This run uses the ASAP7 PDK with modified .lib files. The gates' delay, capacitance and power values were changed, so the results differ from those of the original ASAP7. The other PDK files (.lef, .gds, wire RC) are unchanged.

`config.mk`:
```
export PLATFORM = asap7
export DESIGN_NAME = dec_gray2bin
export DESIGN_NICKNAME = d
export VERILOG_FILES = /design/src/rtl/gray_pkg.sv /design/src/rtl/dec_gray2bin_stage.sv /design/src/rtl/dec_gray2bin.sv
export SDC_FILE = /design/constraint.sdc
export NUM_CORES = 1
export LEC_CHECK = 0
export BC_NLDM_LIB_FILES = /design/modified/asap7sc7p5t_AO_RVT_FF_nldm_211120.lib /design/modified/asap7sc7p5t_INVBUF_RVT_FF_nldm_220122.lib /design/modified/asap7sc7p5t_OA_RVT_FF_nldm_211120.lib /design/modified/asap7sc7p5t_SIMPLE_RVT_FF_nldm_211120.lib /design/modified/asap7sc7p5t_SEQ_RVT_FF_nldm_220123.lib
export BUFFER_PORTS_ARGS = -buffer_cell BUFx2_ASAP7_75t_R
export CORE_UTILIZATION = 40
export CORNER = BC
export CTS_BUF_LIST = BUFx8_ASAP7_75t_R BUFx16f_ASAP7_75t_R
export DETAILED_ROUTE_END_ITERATION = 6
export SETUP_SLACK_MARGIN = 10.0
export SLEW_MARGIN = 20
export SYNTH_ARGS = -nofsm -noshare
export SYNTH_HDL_FRONTEND = slang
export SYNTH_SLANG_ARGS = --single-unit
```
`constraint.sdc`:
```
# times in ps, capacitances in fF
create_clock -name clk -period 370 [get_ports clk]
set_input_delay 74 -clock clk [delete_from_list [all_inputs] [get_ports clk]]
set_output_delay 74 -clock clk [all_outputs]
set_load 2 [all_outputs]
```
`src/rtl/gray_pkg.sv`:
```
// +--------------------------------------------------------------------------+
// | gray_pkg : shared constants and gray/binary helper functions              |
// | Rev 1.0                                                                   |
// +--------------------------------------------------------------------------+
`default_nettype none

package gray_pkg;

  localparam int GRAY_W_DEFAULT = 10;
  localparam int ERR_CNT_W      = 8;
  localparam int GRAY_MAX_W     = 32;

  typedef logic [GRAY_MAX_W-1:0] gword_t;

  // Leading zero bits do not disturb the prefix XOR, so narrower words are
  // handled by zero-extending into gword_t.
  function automatic gword_t gray2bin(input gword_t w);
    gword_t r;
    r = '0;
    for (int i = GRAY_MAX_W - 1; i >= 0; i--) begin
      r[i] = ^(w >> i);
    end
    return r;
  endfunction

  function automatic gword_t bin2gray(input gword_t w);
    return w ^ (w >> 1);
  endfunction

  function automatic logic onehot_or_zero(input gword_t w);
    return (w & (w - 1)) == '0;
  endfunction

endpackage

`default_nettype wire

```
`src/rtl/dec_gray2bin_stage.sv`:
```
// +--------------------------------------------------------------------------+
// | dec_gray2bin_stage : one register slice, resolves word bits HI..LO        |
// | Rev 1.0                                                                   |
// +--------------------------------------------------------------------------+
`default_nettype none

module dec_gray2bin_stage #(
  parameter int WIDTH = 10,
  parameter int HI    = 9,
  parameter int LO    = 5
) (
  input  logic             clk,
  input  logic             rst_n,
  input  logic             in_valid,
  input  logic             ready,
  input  logic [WIDTH-1:0] in_word,
  input  logic             in_err,
  output logic             valid,
  output logic [WIDTH-1:0] word,
  output logic             err
);

  logic             valid_q, valid_d;
  logic [WIDTH-1:0] word_q, word_d;
  logic             err_q, err_d;
  logic [WIDTH-1:0] dec;

  // Word bits above HI are already binary, bits below LO are still gray.
  always_comb begin : p_dec
    logic acc;
    acc = 1'b0;
    dec = in_word;
    for (int i = WIDTH - 1; i >= 0; i--) begin
      if (i > HI) begin
        acc = in_word[i];
      end else if (i >= LO) begin
        acc    = acc ^ in_word[i];
        dec[i] = acc;
      end
    end
  end

  always_comb begin
    valid_d = valid_q;
    word_d  = word_q;
    err_d   = err_q;
    if (ready) begin
      valid_d = in_valid;
      if (in_valid) begin
        word_d = dec;
        err_d  = in_err;
      end
    end
  end

  always_ff @(posedge clk or negedge rst_n) begin
    if (!rst_n) begin
      valid_q <= 1'b0;
      word_q  <= '0;
      err_q   <= 1'b0;
    end else begin
      valid_q <= valid_d;
      word_q  <= word_d;
      err_q   <= err_d;
    end
  end

  assign valid = valid_q;
  assign word  = word_q;
  assign err   = err_q;

endmodule

`default_nettype wire

```
`src/rtl/dec_gray2bin.sv`:
```
// +--------------------------------------------------------------------------+
// | dec_gray2bin : pipelined gray-to-binary decoder with step checker         |
// | Rev 1.0                                                                   |
// +--------------------------------------------------------------------------+
`default_nettype none

module dec_gray2bin
  import gray_pkg::*;
#(
  parameter int WIDTH      = GRAY_W_DEFAULT,
  parameter int STAGES     = 2,
  parameter bit CHECK_STEP = 1'b1
) (
  input  logic                 clk,
  input  logic                 rst_n,
  input  logic                 in_valid,
  output logic                 in_ready,
  input  logic [WIDTH-1:0]     gray,
  output logic                 out_valid,
  input  logic                 out_ready,
  output logic [WIDTH-1:0]     bin,
  output logic                 step_err,
  output logic [ERR_CNT_W-1:0] err_count,
  input  logic                 clr_err
);

  localparam int CHUNK = (WIDTH + STAGES - 1) / STAGES;

  logic [STAGES-1:0] vld;
  logic [STAGES:0]   rdy;
  logic [STAGES:0]   err;
  logic [WIDTH-1:0]  word [STAGES+1];
  logic              step_bad;
  logic              in_beat;
  logic              out_beat;

  always_comb begin
    rdy         = '0;
    rdy[STAGES] = out_ready;
    for (int k = STAGES - 1; k >= 0; k--) begin
      rdy[k] = ~vld[k] | rdy[k+1];
    end
  end

  assign word[0] = gray;
  assign err[0]  = step_bad;

  generate
    for (genvar k = 0; k < STAGES; k++) begin : g_stage
      localparam int HI_K = WIDTH - 1 - k * CHUNK;
      localparam int LO_K = (HI_K - CHUNK + 1 > 0) ? HI_K - CHUNK + 1 : 0;
      dec_gray2bin_stage #(
        .WIDTH (WIDTH),
        .HI    (HI_K),
        .LO    (LO_K)
      ) u_stage (
        .clk      (clk),
        .rst_n    (rst_n),
        .in_valid ((k == 0) ? in_valid : vld[(k == 0) ? 0 : k-1]),
        .ready    (rdy[k]),
        .in_word  (word[k]),
        .in_err   (err[k]),
        .valid    (vld[k]),
        .word     (word[k+1]),
        .err      (err[k+1])
      );
    end
  endgenerate

  // Ready is held low while reset is asserted even though the stages are empty.
  assign in_ready  = rst_n & rdy[0];
  assign out_valid = vld[STAGES-1];
  assign bin       = word[STAGES];
  assign step_err  = err[STAGES];
  assign in_beat   = in_valid & in_ready;
  assign out_beat  = out_valid & out_ready;

  generate
    if (CHECK_STEP) begin : g_check
      logic [WIDTH-1:0]     prev_q, prev_d;
      logic                 prev_vld_q, prev_vld_d;
      logic [ERR_CNT_W-1:0] cnt_q, cnt_d;

      assign step_bad = prev_vld_q & ~onehot_or_zero(gword_t'(gray ^ prev_q));

      always_comb begin
        prev_d     = prev_q;
        prev_vld_d = prev_vld_q;
        cnt_d      = cnt_q;
        if (in_beat) begin
          prev_d     = gray;
          prev_vld_d = 1'b1;
        end
        if (clr_err) begin
          cnt_d = '0;
        end else if (out_beat && step_err && (cnt_q != '1)) begin
          cnt_d = cnt_q + 1'b1;
        end
      end

      always_ff @(posedge clk or negedge rst_n) begin
        if (!rst_n) begin
          prev_q     <= '0;
          prev_vld_q <= 1'b0;
          cnt_q      <= '0;
        end else begin
          prev_q     <= prev_d;
          prev_vld_q <= prev_vld_d;
          cnt_q      <= cnt_d;
        end
      end

      assign err_count = cnt_q;
    end else begin : g_no_check
      assign step_bad  = 1'b0;
      assign err_count = '0;
    end
  endgenerate

endmodule

`default_nettype wire

```
`asap7_excerpts/config.mk`:
```
# Excerpt of asap7/config.mk
# A value set with ?= is a default, which the design's own settings replace.
export DONT_USE_CELLS          = *x1p*_ASAP7* *xp*_ASAP7*
export DONT_USE_CELLS          += SDF* ICG*
export IO_PLACER_H             ?= M4
export IO_PLACER_V             ?= M5
export PLACE_DENSITY ?= 0.60
export MIN_ROUTING_LAYER       ?= M2
export MIN_CLK_ROUTING_LAYER   ?= M4
export MAX_ROUTING_LAYER       ?= M7
```
`asap7_excerpts/tech.lef`:
```
# Excerpt of asap7/lef/asap7_tech_1x_201209.lef
LAYER M2
  TYPE ROUTING ;
  DIRECTION HORIZONTAL ;
  WIDTH 0.018 ;
  PITCH 0.045 0.036 ;
END M2
LAYER M3
  TYPE ROUTING ;
  DIRECTION VERTICAL ;
  PITCH 0.036 ;
  WIDTH 0.018 ;
END M3
LAYER M4
  TYPE ROUTING ;
  DIRECTION HORIZONTAL ;
  PITCH 0.048 ;
  WIDTH 0.024 ;
END M4
LAYER M5
  TYPE ROUTING ;
  DIRECTION VERTICAL ;
  PITCH 0.048 ;
  WIDTH 0.024 ;
END M5
LAYER M6
  TYPE ROUTING ;
  DIRECTION HORIZONTAL ;
  PITCH 0.064 ;
  WIDTH 0.032 ;
END M6
LAYER M7
  TYPE ROUTING ;
  DIRECTION VERTICAL ;
  PITCH 0.064 ;
  WIDTH 0.032 ;
  TYPE ROUTING ;
  DIRECTION VERTICAL ;
END M7
# Excerpt of asap7/lef/asap7sc7p5t_28_R_1x_220121a.lef
SITE asap7sc7p5t
  CLASS CORE ;
  SIZE 0.054 BY 0.270 ;
END asap7sc7p5t
```
`asap7_excerpts/setRC.tcl`:
```
# Excerpt of asap7/setRC.tcl
# Resistance in kohm and capacitance in fF, per um of wire. Final timing uses extracted values instead.
set_layer_rc -layer M2 -resistance 4.62311E-02 -capacitance 1.84542E-01
set_layer_rc -layer M3 -resistance 3.63251E-02 -capacitance 1.53955E-01
set_layer_rc -layer M4 -resistance 2.03083E-02 -capacitance 1.89434E-01
set_layer_rc -layer M5 -resistance 1.93005E-02 -capacitance 1.71593E-01
set_layer_rc -layer M6 -resistance 1.18619E-02 -capacitance 1.76146E-01
set_layer_rc -layer M7 -resistance 1.25311E-02 -capacitance 1.47030E-01
set_wire_rc -signal -resistance 3.23151E-02 -capacitance 1.73323E-01
set_wire_rc -clock -resistance 5.13971E-02 -capacitance 1.44549E-01
```
`asap7_excerpts/modified/cells.lib`:
```
/* Modified .lib (not the original ASAP7 values) */
/* An excerpt, not the whole library; the values are the modified ones that the flow read. It holds,
   for a selection of cell families, the type with the most instances after synthesis of run 1. Some
   cells of the worst setup path after layout of run 1 are included. Delay tables are given for some
   arcs of that path, cut to the rows and columns near its slews and loads. Further tables are
   examples, with their first few index points only. All files have the units and conditions of the
   first. Other cells, attributes and tables are omitted. */
/* /design/modified/asap7sc7p5t_AO_RVT_FF_nldm_211120.lib (modified) */
library (asap7sc7p5t_AO_RVT_FF_nldm_211120) {
  delay_model : table_lookup;
  capacitive_load_unit (1,ff);
  leakage_power_unit : "1pW";
  time_unit : "1ps";
  voltage_unit : "1V";
  nom_voltage : 0.77;
  lu_table_template (delay_template_7x7_x1) {
    variable_1 : input_net_transition;
    variable_2 : total_output_net_capacitance;
  }
  power_lut_template (power_template_7x7_x1) {
    variable_1 : input_transition_time;
    variable_2 : total_output_net_capacitance;
  }
  cell (AO21x1_ASAP7_75t_R) {
    area : 0.08748;
    leakage_power () {
      value : 207.498;
    }
    pin (Y) {
      direction : output;
      function : "(A1 * A2) + (B)";
      timing () {
        related_pin : "A1";
        timing_sense : positive_unate;
        timing_type : combinational;
        cell_rise (delay_template_7x7_x1) {
          index_1 ("5, 10");
          index_2 ("0.72, 1.44, 2.88");
          values ( \
            "8.85996, 10.4944, 13.422", \
            "9.49082, 11.128, 14.0517" \
          );
        }
      }
      internal_power () {
        related_pin : "B";
        when : "(!A1 * !A2)";
        rise_power (power_template_7x7_x1) {
          index_1 ("5, 10");
          index_2 ("0.72, 1.44");
          values ( \
            "0.122072, 0.127815", \
            "0.11621, 0.120936" \
          );
        }
      }
    }
    pin (A1) {
      direction : input;
      capacitance : 0.626208;
    }
    pin (A2) {
      direction : input;
      capacitance : 0.640515;
    }
    pin (B) {
      direction : input;
      capacitance : 0.640808;
    }
  }
}
/* /design/modified/asap7sc7p5t_INVBUF_RVT_FF_nldm_220122.lib (modified) */
library (asap7sc7p5t_INVBUF_RVT_FF_nldm_211120) {
  lu_table_template (delay_template_7x7_x1) {
    variable_1 : input_net_transition;
    variable_2 : total_output_net_capacitance;
  }
  cell (BUFx2_ASAP7_75t_R) {
    area : 0.0729;
    leakage_power () {
      value : 250.498;
    }
    pin (Y) {
      direction : output;
      function : "A";
      timing () {
        related_pin : "A";
        timing_sense : positive_unate;
        timing_type : combinational;
        cell_fall (delay_template_7x7_x1) {
          index_1 ("5, 10, 20");
          index_2 ("1.44, 2.88, 5.76, 11.52, 23.04, 46.08, 92.16");
          values ( \
            "8.70682, 10.1436, 12.6236, 17.136, 25.8841, 43.2938, 78.0624", \
            "9.77145, 11.2093, 13.6703, 18.1813, 26.9391, 44.3429, 79.1115", \
            "11.8031, 13.2466, 15.7094, 20.1929, 28.9459, 46.3613, 81.1337" \
          );
        }
      }
    }
    pin (A) {
      direction : input;
      capacitance : 0.732843;
    }
  }
  cell (INVx1_ASAP7_75t_R) {
    area : 0.04374;
    leakage_power () {
      value : 44.0319;
    }
    pin (Y) {
      direction : output;
      function : "!A";
      timing () {
        related_pin : "A";
        timing_sense : negative_unate;
        timing_type : combinational;
        cell_rise (delay_template_7x7_x1) {
          index_1 ("5, 10");
          index_2 ("0.72, 1.44, 2.88");
          values ( \
            "3.80956, 5.2581, 8.09456", \
            "4.89367, 6.49158, 9.31527" \
          );
        }
      }
    }
    pin (A) {
      direction : input;
      capacitance : 0.806785;
    }
  }
}
/* /design/modified/asap7sc7p5t_OA_RVT_FF_nldm_211120.lib (modified) */
library (asap7sc7p5t_OA_RVT_FF_nldm_211120) {
  lu_table_template (delay_template_7x7_x1) {
    variable_1 : input_net_transition;
    variable_2 : total_output_net_capacitance;
  }
  cell (OA21x2_ASAP7_75t_R) {
    area : 0.10206;
    leakage_power () {
      value : 273.488;
    }
    pin (Y) {
      direction : output;
      function : "(A1 * B) + (A2 * B)";
      timing () {
        related_pin : "A1";
        timing_sense : positive_unate;
        timing_type : combinational;
        cell_rise (delay_template_7x7_x1) {
          index_1 ("5, 10");
          index_2 ("1.44, 2.88");
          values ( \
            "12.4663, 14.4833", \
            "13.6311, 15.6486" \
          );
        }
      }
    }
    pin (A1) {
      direction : input;
      capacitance : 0.587439;
    }
    pin (A2) {
      direction : input;
      capacitance : 0.616065;
    }
    pin (B) {
      direction : input;
      capacitance : 0.604505;
    }
  }
}
/* /design/modified/asap7sc7p5t_SIMPLE_RVT_FF_nldm_211120.lib (modified) */
library (asap7sc7p5t_SIMPLE_RVT_FF_nldm_250407) {
  lu_table_template (delay_template_7x7) {
    variable_1 : input_net_transition;
    variable_2 : total_output_net_capacitance;
  }
  power_lut_template (power_template_7x7) {
    variable_1 : input_transition_time;
    variable_2 : total_output_net_capacitance;
  }
  cell (AND2x2_ASAP7_75t_R) {
    area : 0.08748;
    cell_leakage_power : 161.759;
    leakage_power () {
      value : 161.759;
    }
    pin (Y) {
      direction : output;
      function : "(A * B)";
      timing () {
        related_pin : "A";
        timing_sense : positive_unate;
        timing_type : combinational;
        cell_fall (delay_template_7x7) {
          index_1 ("80, 160, 320");
          index_2 ("1.44, 2.88, 5.76");
          values ( \
            "23.1034, 24.9165, 27.814", \
            "30.7452, 32.7628, 35.8862", \
            "42.1822, 44.4753, 47.93" \
          );
        }
      }
    }
    pin (A) {
      direction : input;
      capacitance : 0.712564;
    }
    pin (B) {
      direction : input;
      capacitance : 0.727034;
    }
  }
  cell (NAND2x1_ASAP7_75t_R) {
    area : 0.08748;
    cell_leakage_power : 194.971;
    leakage_power () {
      value : 194.971;
    }
    pin (Y) {
      direction : output;
      function : "(!A) + (!B)";
      timing () {
        related_pin : "A";
        timing_sense : negative_unate;
        timing_type : combinational;
        cell_rise (delay_template_7x7) {
          index_1 ("5, 10");
          index_2 ("0.72, 1.44, 2.88");
          values ( \
            "6.9019, 8.68391, 12.1479", \
            "8.36064, 10.1533, 13.6409" \
          );
        }
      }
    }
    pin (A) {
      direction : input;
      capacitance : 1.06819;
    }
    pin (B) {
      direction : input;
      capacitance : 1.06974;
    }
  }
  cell (NOR2x1_ASAP7_75t_R) {
    area : 0.08748;
    cell_leakage_power : 76.149;
    leakage_power () {
      value : 76.149;
    }
    pin (Y) {
      direction : output;
      function : "(!A * !B)";
      timing () {
        related_pin : "A";
        timing_sense : negative_unate;
        timing_type : combinational;
        cell_rise (delay_template_7x7) {
          index_1 ("5, 10, 20");
          index_2 ("0.72, 1.44, 2.88");
          values ( \
            "3.70679, 4.73882, 6.75734", \
            "4.37261, 5.43758, 7.4662", \
            "5.2304, 6.50014, 8.75426" \
          );
        }
      }
      internal_power () {
        related_pin : "B";
        rise_power (power_template_7x7) {
          index_1 ("5, 10");
          index_2 ("0.72, 1.44");
          values ( \
            "0.413772, 0.423334", \
            "0.40314, 0.41107" \
          );
        }
      }
    }
    pin (A) {
      direction : input;
      capacitance : 1.26375;
    }
    pin (B) {
      direction : input;
      capacitance : 1.28086;
    }
  }
  cell (OR3x1_ASAP7_75t_R) {
    area : 0.08748;
    cell_leakage_power : 118.675;
    leakage_power () {
      value : 118.675;
    }
    pin (Y) {
      direction : output;
      function : "(A) + (B) + (C)";
      timing () {
        related_pin : "A";
        timing_sense : positive_unate;
        timing_type : combinational;
        cell_rise (delay_template_7x7) {
          index_1 ("5, 10");
          index_2 ("0.72, 1.44");
          values ( \
            "7.589, 9.17024", \
            "8.65807, 10.2413" \
          );
        }
      }
    }
    pin (A) {
      direction : input;
      capacitance : 0.601399;
    }
    pin (B) {
      direction : input;
      capacitance : 0.564132;
    }
    pin (C) {
      direction : input;
      capacitance : 0.594567;
    }
  }
  cell (TIEHIx1_ASAP7_75t_R) {
    area : 0.04374;
    cell_leakage_power : 2.08428;
    leakage_power () {
      value : 2.08428;
    }
    pin (H) {
      direction : output;
      function : "1";
    }
  }
  cell (XOR2x2_ASAP7_75t_R) {
    area : 0.16038;
    cell_leakage_power : 387.991;
    leakage_power () {
      value : 387.991;
    }
    pin (Y) {
      direction : output;
      function : "(A * !B) + (!A * B)";
      timing () {
        related_pin : "A";
        timing_sense : non_unate;
        timing_type : combinational;
        cell_rise (delay_template_7x7) {
          index_1 ("5, 10, 20");
          index_2 ("1.44, 2.88, 5.76");
          values ( \
            "22.5321, 25.0538, 29.3465", \
            "23.9633, 26.4891, 30.781", \
            "26.4525, 28.9804, 33.2749" \
          );
        }
      }
    }
    pin (A) {
      direction : input;
      capacitance : 0.896243;
    }
    pin (B) {
      direction : input;
      capacitance : 0.973566;
    }
  }
}
/* /design/modified/asap7sc7p5t_SEQ_RVT_FF_nldm_220123.lib (modified) */
library (asap7sc7p5t_SEQ_RVT_FF_nldm_220123) {
  lu_table_template (delay_template_7x7) {
    variable_1 : input_net_transition;
    variable_2 : total_output_net_capacitance;
  }
  power_lut_template (passive_power_template_7x1) {
    variable_1 : input_transition_time;
  }
  cell (DFFASRHQNx1_ASAP7_75t_R) {
    area : 0.37908;
    leakage_power () {
      value : 459.517;
    }
    pin (QN) {
      direction : output;
      function : "IQN";
      timing () {
        related_pin : "CLK";
        timing_sense : non_unate;
        timing_type : rising_edge;
        cell_rise (delay_template_7x7) {
          index_1 ("5, 10");
          index_2 ("0.72, 1.44");
          values ( \
            "35.8356, 39.2615", \
            "37.3052, 40.741" \
          );
        }
      }
    }
    pin (CLK) {
      direction : input;
      capacitance : 0.442774;
      internal_power () {
        when : "(!D * !RESETN * !SETN * !QN)";
        rise_power (passive_power_template_7x1) {
          index_1 ("5, 10, 20");
          values ( \
            "0.311085, 0.306584, 0.302224" \
          );
        }
      }
    }
    pin (D) {
      direction : input;
      capacitance : 0.548618;
    }
    pin (RESETN) {
      direction : input;
      capacitance : 0.70656;
    }
    pin (SETN) {
      direction : input;
      capacitance : 1.02472;
    }
    ff (IQN,IQNN) {
      clear : "!SETN";
      clocked_on : "CLK";
      next_state : "!D";
      preset : "!RESETN";
    }
  }
}
```
# results with the modified .lib
Word-level counts from Yosys, hierarchy flattened
Cells that the tools add are included.
Storage, ports and cells
  output and inout bits: 21
  logic and storage cells: 40
  register bits: 43
  input bits: 15
Cells by class
  bitwise logic cells: 20
  add/subtract/negate cells: 2
  mux-type cells: 2
  reduce and logical (&&, ||, !) cells: 6
  eq/ne operators: 1
Operator list (count)
  AND 10 x 32 -> 32 bit: 1
  logical NOT 32 bit: 1
  2-to-1 mux 8 bit: 2
  subtractor 10 x 1 -> 11 bit, second input constant: 1
  bitwise XOR 10 bit: 1
  bitwise XOR 1 bit: 9
  adder 8 x 1 -> 8 bit, second input constant: 1
  inequality test 8 bit, second input constant: 1
  AND 1 bit: 4
  AND reduction 2 bit: 2
  NOT 1 bit: 3
  logical AND 1 bit: 2
  bitwise OR 1 bit: 2
  nonzero test 2 bit: 1

Depth between registers and ports, before layout
Gate-level depths: netlist of run 1.
  depth in word-level cells: 6
  mapped depth: 6
  mapped depth without buffers: 5

Modules after synthesis
A second synthesis of run 1 with hierarchy kept.
Unflattened totals
  cell total of the unflattened synthesis: 232
  area total of the unflattened synthesis: 33.738 µm²
Modules (own cells, without submodules)
  dec_gray2bin: instances 1, seq. area each 7.203 µm², area each 16.417 µm², cells an instance 114
  dec_gray2bin_stage at g_stage[1].u_stage: instances 1, seq. area each 4.549 µm², area each 8.835 µm², cells an instance 60
  dec_gray2bin_stage at g_stage[0].u_stage: instances 1, seq. area each 4.549 µm², area each 8.486 µm², cells an instance 58

Worst setup path after synthesis of run 1
No wires, ideal clock.
  kind: in2out
  from: input out_ready
  to: output in_ready
  stages on the path: 3
  arrival time: 113.6 ps
  setup slack: 182.4 ps
  path buffers: 1
  required time: 296.0 ps
  path through: OR3x1 > BUFx2 > AND2x2
On the way
  cells in the longest elaborated chain, start to end: 3
Ends and longest elaborated chain
  start: declaration: RTL line dec_gray2bin.sv:20  | input logic out_ready,
  bitwise OR 1 bit (2 in a row): RTL line dec_gray2bin.sv:41  | rdy[k] = ~vld[k] | rdy[k+1];
  AND 1 bit: RTL line dec_gray2bin.sv:71  | assign in_ready = rst_n & rdy[0];
  end: declaration: RTL line dec_gray2bin.sv:17  | output logic in_ready,
No other way between the ends.

Worst setup path in the final report of run 1
  from: input rst_n
  to: output in_ready
On the way
  cells in the longest elaborated chain, start to end: 1
Ends and longest elaborated chain
  start: declaration: RTL line dec_gray2bin.sv:15  | input logic rst_n,
  AND 1 bit: RTL line dec_gray2bin.sv:71
No other way between the ends.

The excerpt's cells in the synthesized netlist of run 1
Instances and area
  DFFASRHQNx1: count 43, area 16.300 µm²
  INVx1: count 27, area 1.181 µm²
  NOR2x1: count 24, area 2.100 µm²
  AO21x1: count 20, area 1.750 µm²
  NAND2x1: count 15, area 1.312 µm²
  OA21x2: count 14, area 1.429 µm²
  XOR2x2: count 10, area 1.604 µm²
  AND2x2: count 9, area 0.787 µm²
  BUFx2: count 6, area 0.437 µm²
  OR3x1: count 4, area 0.350 µm²
  TIEHIx1: count 1, area 0.044 µm²
  other types (20): count 44, area 5.657 µm²
  all cells: count 217, area 32.951 µm²

Worst setup path after layout of run 1, arc by arc
Extracted parasitics: loads include the wires, and delays are computed at the effective capacitance, not at the whole load.
Start of the path
  kind: in2out
  arrival at the input port: 74.0 ps
Arc by arc
  BUFx2: pins A->Y, edges fall->fall, wire delay to the input 0.0 ps, slew at the input 0.1 ps, fanout 45, load capacitance 38.19 fF, cell delay 29.3 ps, output arrival 103.3 ps
  AND2x2: pins A->Y, edges fall->fall, wire delay to the input 13.9 ps, slew at the input 82.3 ps, fanout 1, load capacitance 1.08 fF, cell delay 22.8 ps, output arrival 140.0 ps
  BUFx2: pins A->Y, edges fall->fall, wire delay to the input 0.1 ps, slew at the input 6.3 ps, fanout 1, load capacitance 2.15 fF, cell delay 9.6 ps, output arrival 149.8 ps
At the end point
  arrival time: 150.0 ps
  required time: 296.0 ps
  setup slack: 146.0 ps

# results with the modified .lib
==> results of run 1 <==
[cell usage after synthesis]
master	count	area (µm²)
AND3x1	6	0.525
OA22x2	1	0.146
AO32x1	1	0.117
AOI21x1	3	0.350
BUFx2	6	0.437
AND2x4	1	0.146
AND2x2	9	0.787
OR5x2	1	0.131
XNOR2x1	8	1.40
AO21x1	20	1.75
NAND2x1	15	1.31
AND5x1	2	0.233
AND3x2	1	0.102
DFFASRHQNx1	43	16.3
OA21x2	14	1.43
AND4x1	2	0.204
OR2x2	3	0.262
NOR2x1	24	2.10
AO22x1	2	0.262
OR4x1	2	0.204
AND4x2	1	0.117
AOI221x1	1	0.204
OR3x1	4	0.350
NOR3x1	1	0.160
INVx1	27	1.18
OAI21x1	1	0.117
XNOR2x2	3	0.481
TIEHIx1	1	0.0437
XOR2x2	10	1.60
OA211x2	3	0.350
OAI22x1	1	0.146
[cells in the final DEF (no fill, tap or decap), drive strengths merged, types with 2 or more instances in the layout]
| cell | count |
|---|---|
| AND3 | 7 |
| NOR2 | 24 |
| TIEHI | 43 |
| INV | 30 |
| AND4 | 3 |
| XOR2 | 10 |
| OA211 | 3 |
| OR2 | 3 |
| XNOR2 | 11 |
| NAND2 | 15 |
| OA21 | 14 |
| AO21 | 20 |
| OR4 | 2 |
| AO22 | 2 |
| BUF | 40 |
| AOI21 | 3 |
| DFFASRHQN | 43 |
| OR3 | 4 |
| AND2 | 10 |
| AND5 | 2 |
[logic make-up (layout without fill, tap and decap cells)]
group,after synthesis,in the layout
and+or+nand+nor,72,72
AOI/OAI and AO/OA,47,47
DFF,43,43
buffers and inverters,33,70
xor gates and xnor gates,21,21
other,1,43
[power groups by stage]
stage                     clock [µW]  sequential [µW]  combinational (µW)
after floorplan                    0              199                 128
after detailed placement           0              202                 164
final                            127              199                 163
after global routing             134              202                 172
after CTS                        130              200                 164
after global placement             0              202                 163
[registers in the layout (all words and copies together), names as in the netlist]
name and cells:
g_check.prev_vld_q 1, g_stage.u_stage.word 20, g_stage.u_stage.err 2, g_check.prev_q 10, err_count 8, g_stage.u_stage.valid 2
[routing by layer]
layer / wire length, µm / track usage / up-vias
M7: 0 / 0 / -
M6: 0 / 0 / 0
M5: 19 / 0.0171 / 0
M4: 35 / 0.0194 / 22
M3: 230 / 0.0979 / 76
M2: 226 / 0.132 / 1138
M1: - / - / 806
[layout make-up]
type,instances,share of cell area
clock inverter,3,0.00584
clock buffer,5,0.0219
multi-input combinational,140,0.375
tap,66,0.0482
sequential,43,0.408
timing repair buffer,35,0.0639
inverter,27,0.0296
tie,43,0.0471
[stage by stage]
stage / instance area (µm²) / setup slack [ps]
4_1_cts: 39.9 / 150
3_5_place_dp: 38.8 / 150
2_1_floorplan: 34.8 / 182
3_3_place_gp: 38.8 / 150
5_1_grt: 39.9 / 143
6_report: 39.9 / 146
[worst paths after layout]
path	from	to	slack [ps]	cells past startpoint
hold reg to reg	g_stage[0].u_stage.word[8]$_DFFE_PN0P_	g_stage[0].u_stage.word[8]$_DFFE_PN0P_	37	1
setup / recovery	rst_n	in_ready	146	3
max in group asynchronous	rst_n	g_stage[0].u_stage.word[8]$_DFFE_PN0P_	289	1
setup reg to reg	g_stage[1].u_stage.valid$_DFFE_PN0P_	g_check.prev_vld_q$_DFFE_PN0P_	198	3
hold / removal	g_stage[0].u_stage.word[8]$_DFFE_PN0P_	g_stage[0].u_stage.word[8]$_DFFE_PN0P_	37	1
min in group asynchronous	rst_n	g_check.prev_q[3]$_DFFE_PN0P_	58	1
==> metrics.txt, run 1 <==
status finished, final reports clean; Num CTS Buffers 5; TNS Setup 0 ps; H-tree levels 2; Synth Warn # 1; fin. max-slew vios 0; Initial Util 0.410; sequential cell area ~16 µm²; Crit Path Category in2out; Mapped Area 33.0 µm²; CTS tree built; P_sw approximately 170 µW; core box area ~80 µm²; register area share after synthesis 0.495; Slowest-stage cell, CP BUFx2; crit path DAT 150 ps; post-synth cell types 31; worst path bufs/invs 2; tightest hold margin around 37 ps; combinational family with the most area after synthesis simple AND/OR/NAND/NOR gates; P&R area growth vs syn 21.2%; Final #Nets between 300 and 400; worst path cell trace BUFx2 > AND2x2 > BUFx2; crit end category primary output; Die ar. approximately 120 µm²; Ant. Diodes 0; Leakage around 0.044 µW; GRT Util Overall 0.0539; XOR/XNOR share of the synthesized area 0.106; combinational share of power 0.333; Finished Core Util 0.497; share of layout cells above drive strength 1 0.304; clk sinks 43; crit path time final approximately 220 ps; Clock Latency Late Sink 25 ps; vias per inst about 5.6; endpoint required time on the critical path just under 300 ps; RSZ-0062 raised after global routing false; complex-gate fraction of the synthesized area 0.148; Sequential Power Share 0.408; Post-Route Skew ~1.4 ps; Switching Share 0.346; Clock transition at path regs approximately 8.0 ps; largest net degree at the start of global routing 46; most frequent CP cell BUFx2; Max Fclk roughly 4500 MHz; min-delay worst type reg2reg; clock share of power 0.260; maximum buffer depth of the clock tree 2; Post-CTS Setup Bufs 0; die width approximately 11 µm; drt total wl a little over 500 µm; Simple-Gate Fraction of Synth Area 0.201; drt wl/cell 1.41 µm; Die Height between 10 and 15 µm; post-route ant nets 0; cts hold-fix bufs 0; vias after detailed routing 2,042; Slew @ Worst Pin 107 ps; post-DP HPWL 393 µm; Post-Place Cells 354; routability congestion estimate ~0.5; Site Rows 33; Iteration-0 DRC Markers 67; Port Buffers 35; Final Cycle Share 0.605; Resized cells post-CTS 0; drt first pass iters 3; max incr delay on CP 29 ps; vias in the first global route 1,926; Finished Layout Cells 362; Mean Syn Cell Area 0.152 µm²; PD cells between 10,000 and 15,000 nW/µm²; grt ovf 0; Cells after Synth 217; Peak supply drop 3.17 mV; CP Launch Type input pin; cell family with the largest share of critical-path delay buffers and inverters; relative slew slack 0.667; cell-internal power between 300 and 400 µW; Power, Total around 500 µW; Root Buffer BUFx8; final setup vio count 0; crit path max fanout 45; Max Cap Viol 0; # IOs 36; area of the multi-input gates about 15 µm²; flops & latches, synth 43; fillers around 450; # DRC 0; Adder-Cell Fraction of Synth Area 0; number of hold violations in the final report 0; first-pass GRT wire length 868 µm
Power figures use the tool's default switching activity.
==> run 2, diff against run 1 <==
--- a/config.mk
+++ b/config.mk
@@ -5,6 +5,7 @@
 export SDC_FILE = /design/constraint.sdc
 export NUM_CORES = 1
 export LEC_CHECK = 0
+export ABC_AREA = 1
 export BC_NLDM_LIB_FILES = /design/modified/asap7sc7p5t_AO_RVT_FF_nldm_211120.lib /design/modified/asap7sc7p5t_INVBUF_RVT_FF_nldm_220122.lib /design/modified/asap7sc7p5t_OA_RVT_FF_nldm_211120.lib /design/modified/asap7sc7p5t_SIMPLE_RVT_FF_nldm_211120.lib /design/modified/asap7sc7p5t_SEQ_RVT_FF_nldm_220123.lib
 export BUFFER_PORTS_ARGS = -buffer_cell BUFx2_ASAP7_75t_R
 export CORE_UTILIZATION = 40
==> constraint.sdc (replaced) <==
# times in ps, capacitances in fF
create_clock -name clk -period 220 [get_ports clk]
set_input_delay 44 -clock clk [delete_from_list [all_inputs] [get_ports clk]]
set_output_delay 44 -clock clk [all_outputs]
set_load 2 [all_outputs]
# results with the modified .lib
==> metrics.txt, run 2 <==
Crit Path Category reg2out; Max Cap Viol 0 (unchanged); stages on the worst setup path 4 (+1); Site Rows 35 (+6.1%); post-route ant nets 0 (unchanged); cell family with the largest share of critical-path delay flip-flops; worst path bufs/invs 2 (unchanged); flops & latches, synth 43 (unchanged); number of hold violations in the final report 0 (unchanged); Num CTS Buffers 5 (unchanged); clk sinks 43 (unchanged); GRT Util Overall 0.0537 (-0.000165); R2R cell count 7 (+4); Max Fclk between 6000 and 7000 MHz; Resized cells post-CTS 0 (unchanged); CTS tree built; Post-CTS Setup Bufs 0 (unchanged); Die Height 11.6 µm (+4.9%); Slowest-stage cell, CP DFFASRHQNx1; drt wl/cell 1.27 µm (-10%); Root Buffer BUFx8; FF-to-FF setup slack 66 ps (-133 ps); Largest register FFs 20 (unchanged); Cells after Synth 275 (+27%); Ant. Diodes 0 (unchanged); drt first pass iters 2 (-1); status finished, final reports clean; cts hold-fix bufs 0 (unchanged); endpoint required time on the critical path 176 ps (-120 ps); Final #Nets 370 (+19%); vias per inst 5.30 (-6.0%); Mean Syn Cell Area 0.134 µm² (-11%); fin. max-slew vios 0 (unchanged); PD cells 18,500 nW/µm² (+51%); Clock Latency Late Sink 24 ps (about the same); most frequent cells in the layout NOR2x1 (79), INVx1 (46), DFFASRHQNx1 (43), TIEHIx1 (43), BUFx2 (35); Synth area leaders DFFASRHQNx1 (44%), NOR2x1 (19%), AO21x1 (5.7%); R2R Path Start g_stage[1].u_stage.valid$_DFFE_PN0P_; critical path launch point g_stage[1].u_stage.valid$_DFFE_PN0P_; core box area 90.3 µm² (+12%); crit path max fanout 5 (-89%); Synth Warn # 1 (unchanged); share of layout cells above drive strength 1 0.236 (-0.0681); die width 11.6 µm (+4.9%); H-tree levels 2 (unchanged); Final Cycle Share 0.715; # IOs 36 (unchanged); crit path time final between 150 and 200 ps; Power, Total 817 µW (+67%); min-delay worst type in2reg; reg2reg end g_check.prev_q[1]$_DFFE_PN0P_; largest area contributor in the netlist DFFASRHQNx1; post-DP HPWL 426 µm (+8.2%); CP Launch Type flip-flop; ys flop type DFFASRHQNx1; relative slew slack 0.778 (+0.111); first-pass GRT wire length 959 µm (+10%); sequential cell area 16.3 µm² (unchanged); top-count cell post-synth NOR2x1; Port Buffers 35 (unchanged); Die ar. 135 µm² (+10%); share of flip-flops with an asynchronous set or reset 1.00 (unchanged); grt ovf 0 (unchanged); Iteration-0 DRC Markers 14 (-79%); hold_sp in_valid; P&R area growth vs syn 19.2%; Post-synth top cells NOR2x1 (79), INVx1 (45), DFFASRHQNx1 (43), AO21x1 (24), AOI21x1 (16); Post-Route Skew 1.29 ps (-0.118 ps); TNS Setup 0 ps (unchanged); vias in the first global route 2,195 (+14%); Initial Util 0.409 (-0.000729); post-synth cell types 28 (-9.7%); area of the multi-input gates 17.6 µm² (+18%); register area share after synthesis 0.441 (-0.0538); maximum buffer depth of the clock tree 2 (unchanged); Clock transition at path regs 8 ps (about the same); commonest non-fill, non-tap cell in the layout NOR2x1; drt total wl 540 µm (+5.9%); Synth top area share 0.441 (-0.0538); crit path capture in_ready; max incr delay on CP 45 ps (+15 ps); crit path DAT 113 ps (-37 ps); RSZ-0062 raised after global routing false; # DRC 0 (unchanged); routability congestion estimate 0.527 (+5.9%); Mapped Area 37.0 µm² (+12%); crit end category primary output; Leakage 0.0437 µW (-1.5%); final setup vio count 0 (unchanged); largest net degree at the start of global routing 44 (-4.3%); worst path cell trace INVx3 > AND3x2 > NOR2x1 > BUFx2; Slew @ Worst Pin 71.0 ps (-35.5 ps); fillers 525 (+17%); Peak supply drop 4.38 mV (+38%); vias after detailed routing 2,258 (+11%)
## run 2: per-stage QoR
step	setup WS, ps	cell area [µm²]	hold slack (ps)	std cells	util
after floorplan	77.3	38.8	27.6	317	-
after global placement	63.1	43.1	35.6	418	0.477
after detailed placement	61.1	43.1	35.8	418	0.477
after CTS	62.0	44.1	23.8	426	0.488
after global routing	59.6	44.1	23.7	426	0.488
final	62.8	44.1	24.2	426	0.488
## run 2: how the worst min path moves through the flow
stage	end	cells after the start
after CTS	g_stage[0].u_stage.valid$_DFFE_PN0P_	3
after global placement	g_stage[1].u_stage.word[1]$_DFFE_PN0P_	1
after floorplan	err_count[0]$_DFFE_PN0P_	0
after global routing	g_stage[0].u_stage.valid$_DFFE_PN0P_	3
final	g_stage[0].u_stage.valid$_DFFE_PN0P_	3
after detailed placement	g_stage[1].u_stage.word[1]$_DFFE_PN0P_	1
## run 2: cell type report
type	count	area share
multi-input cells	173	0.400
flip-flops and latches	43	0.370
repair buffers	37	0.0618
inverters	52	0.0562
well taps	70	0.0463
tie cells	43	0.0427
clock buffers	5	0.0198
clock inverters	3	0.00364
## run 2: worst min-delay path, cell delays in order
cell	delay, ps
BUFx2	8
NOR2x1	4
INVx1	3
## run 2: power breakdown
| group | total, µW | internal (µW) | switching (µW) |
|---|---|---|---|
| clock | 204 | 108 | 95.8 |
| sequential | 321 | 279 | 42.2 |
| combinational | 292 | 113 | 179 |
| total | 817 | 500 | 317 |
## run 2: layer usage
| metal | wire [µm] | part of all wire | vias up | global-route usage |
|---|---|---|---|---|
| M5 | 20 | 0.037 | 0 | 0.0165 |
| M6 | 0 | 0 | 0 | 0 |
| M4 | 35 | 0.065 | 24 | 0.0201 |
| M1 | - | - | 942 | - |
| M3 | 251 | 0.46 | 75 | 0.100 |
| M2 | 233 | 0.43 | 1217 | 0.127 |
| M7 | 0 | 0 | - | 0 |
## run 2: cells by family after synthesis
group	Yosys count	synth area share
AND/OR/NAND/NOR	106	0.274
buffers and inverters	58	0.0812
AO/OA/AOI/OAI	57	0.157
flip-flops	43	0.441
XOR/XNOR	10	0.0450
other	1	0.00118
==> run 3, diff against run 2 <==
--- a/config.mk
+++ b/config.mk
@@ -5,7 +5,7 @@
 export SDC_FILE = /design/constraint.sdc
 export NUM_CORES = 1
 export LEC_CHECK = 0
-export ABC_AREA = 1
+export ABC_AREA = 0
 export BC_NLDM_LIB_FILES = /design/modified/asap7sc7p5t_AO_RVT_FF_nldm_211120.lib /design/modified/asap7sc7p5t_INVBUF_RVT_FF_nldm_220122.lib /design/modified/asap7sc7p5t_OA_RVT_FF_nldm_211120.lib /design/modified/asap7sc7p5t_SIMPLE_RVT_FF_nldm_211120.lib /design/modified/asap7sc7p5t_SEQ_RVT_FF_nldm_220123.lib
 export BUFFER_PORTS_ARGS = -buffer_cell BUFx2_ASAP7_75t_R
 export CORE_UTILIZATION = 40
==> constraint.sdc (replaced) <==
# times in ps, capacitances in fF
create_clock -name clk -period 140 [get_ports clk]
set_input_delay 28 -clock clk [delete_from_list [all_inputs] [get_ports clk]]
set_output_delay 28 -clock clk [all_outputs]
set_load 2 [all_outputs]
# results with the modified .lib
==> metrics.txt, run 3 (same netlist as run 1, synthesis figures left out) <==
Max Fclk around 6700 MHz; Final WS setup -9.34 ps (-72.1 ps); sequential cell area 16.3 µm² (unchanged); fillers 444 (-15%); crit path time final 149 ps; crit path max fanout 3 (-2); final instance area 44.6 µm² (+1.2%); P&R area growth vs syn 35.4%; endpoint required time on the critical path 151 ps (-25 ps); crit path DAT 161 ps (+47 ps); share of layout cells above drive strength 1 0.401 (+0.165); status finished with violations; Ant. Diodes 0 (unchanged); FF-to-FF setup slack -9 ps (-75 ps); Slew @ Worst Pin 40.2 ps (-30.8 ps); Peak supply drop 7.87 mV (+80%); R2R cell count 6 (-1); # DRC 0 (unchanged); GRT Util Overall 0.0590 (+0.00536); Die Height 11.1 µm (-4.6%); Clock transition at path regs 8 ps (about the same); Iteration-0 DRC Markers 73 (+59); H-tree levels 2 (unchanged); vias in the first global route 2,053 (-6.5%); Crit Path Category reg2reg; maximum buffer depth of the clock tree 2 (unchanged); Num CTS Buffers 5 (unchanged); vias after detailed routing 2,217 (-1.8%); R2R Path Start err_count[3]$_DFFE_PN0P_; Root Buffer BUFx8; core box area 80.4 µm² (-11%); grt ovf 0 (unchanged); drt wl/cell 1.40 µm (+10%); crit end category flip-flop; most frequent cells in the layout DFFASRHQNx1 (43), TIEHIx1 (43), BUFx2 (35), BUFx3 (32), INVx1 (28); Die ar. 123 µm² (-9.0%); Largest register FFs 20 (unchanged); Port Buffers 35 (unchanged); tightest hold margin -0.828 ps (-25.0 ps); Cell Area, Placed 41.8 µm² (-2.9%); post-route ant nets 0 (unchanged); Finished Core Util 0.555 (+0.0671); first-pass GRT wire length 939 µm (-2.1%); vias per inst 5.50 (+3.8%); Initial Util 0.410 (+0.000729); relative slew slack 0.874 (+0.0962); RSZ-0062 raised after global routing true; clk sinks 43 (unchanged); die width 11.1 µm (-4.6%); reg2reg end err_count[6]$_DFFE_PN0P_; Clock Latency Late Sink 24 ps (about the same); Final #Nets 352 (-4.9%); PD cells 31,200 nW/µm² (+68%); Final Cycle Share 1.07; number of hold violations in the final report 1 (+1); drt total wl 563 µm (+4.3%); Max Cap Viol 0 (unchanged); CTS tree built; Post-Route Skew 1.55 ps (+0.258 ps); Site Rows 33 (-5.7%); CP Launch Type flip-flop; area of the multi-input gates 15.4 µm² (-12%); largest net degree at the start of global routing 19 (-57%); # IOs 36 (unchanged); post-DP HPWL 435 µm (+2.3%); min-delay worst type in2async; Leakage 0.0581 µW (+33%); fin. max-slew vios 0 (unchanged); final setup vio count 10 (+10); drt first pass iters 2 (unchanged); failing checks hold timing, setup timing; routability congestion estimate 0.564 (+7.0%)
## run 3: cell type report
type | count | area share
Clock buffer | 6 | 0.0235
Clock inverter | 1 | 0.000980
Inverter | 27 | 0.0265
Multi-Input combinational cell | 140 | 0.346
Sequential cell | 43 | 0.365
Tap cell | 66 | 0.0431
Tie cell | 43 | 0.0422
Timing Repair Buffer | 77 | 0.153
## run 3: worst max-delay path by stage
stage,cells past startpoint,from,end,slack [ps]
after floorplan,5,err_count[1]$_DFFE_PN0P_,err_count[3]$_DFFE_PN0P_,-9
after detailed placement,5,err_count[0]$_DFFE_PN0P_,err_count[3]$_DFFE_PN0P_,-7
after CTS,5,err_count[0]$_DFFE_PN0P_,err_count[3]$_DFFE_PN0P_,-8
after global routing,6,err_count[2]$_DFFE_PN0P_,err_count[6]$_DFFE_PN0P_,-11
final,6,err_count[3]$_DFFE_PN0P_,err_count[6]$_DFFE_PN0P_,-9
after global placement,5,err_count[0]$_DFFE_PN0P_,err_count[3]$_DFFE_PN0P_,-5
## run 3: report_power, final
part / internal [µW] / total, µW / switching [µW]
sequential: 462 / 523 / 60.1
combinational: 279 / 528 / 249
clock: 200 / 341 / 141
## run 3: routing by layer
layer | track usage | routed length, µm | part of all wire | up-vias
M1 | - | - | - | 890
M2 | 0.135 | 239 | 0.42 | 1227
M3 | 0.115 | 270 | 0.48 | 78
M4 | 0.0227 | 36 | 0.064 | 22
M5 | 0.0167 | 17 | 0.030 | 0
M6 | 0 | 0 | 0 | 0
M7 | 0 | 0 | 0 | -
## run 3: metrics by stage
step | power (µW) | hold slack (ps) | cells | setup TNS, ps | worst slack [ps]
5_1_grt | 1440 | 1.00 | 403 | -83.3 | -10.8
6_report | 1390 | -0.828 | 403 | -45.1 | -9.34
2_1_floorplan | 871 | 11.6 | 259 | -40.3 | -8.67
3_3_place_gp | 1030 | 30.2 | 383 | -13.9 | -4.82
3_5_place_dp | 1030 | 30.2 | 383 | -24.3 | -7.05
4_1_cts | 1380 | 1.08 | 394 | -29.9 | -7.77
## run 3: what timing repair did
item / CTS / global route
pin swaps: 6 / 7
hold buffers: 0 / 0
endpoints found under the setup margin: 21 / 32
cloned: 0 / 1
gates resized for setup: 3 / 10
setup buffers: 4 / 8
## run 3: worst max-delay path, stage by stage (launching register included)
cell,delay (ps)
DFFASRHQNx1,41
OR4x1,25
BUFx3,10
OR3x1,15
OR4x1,24
NAND2x1,8
AND3x1,12
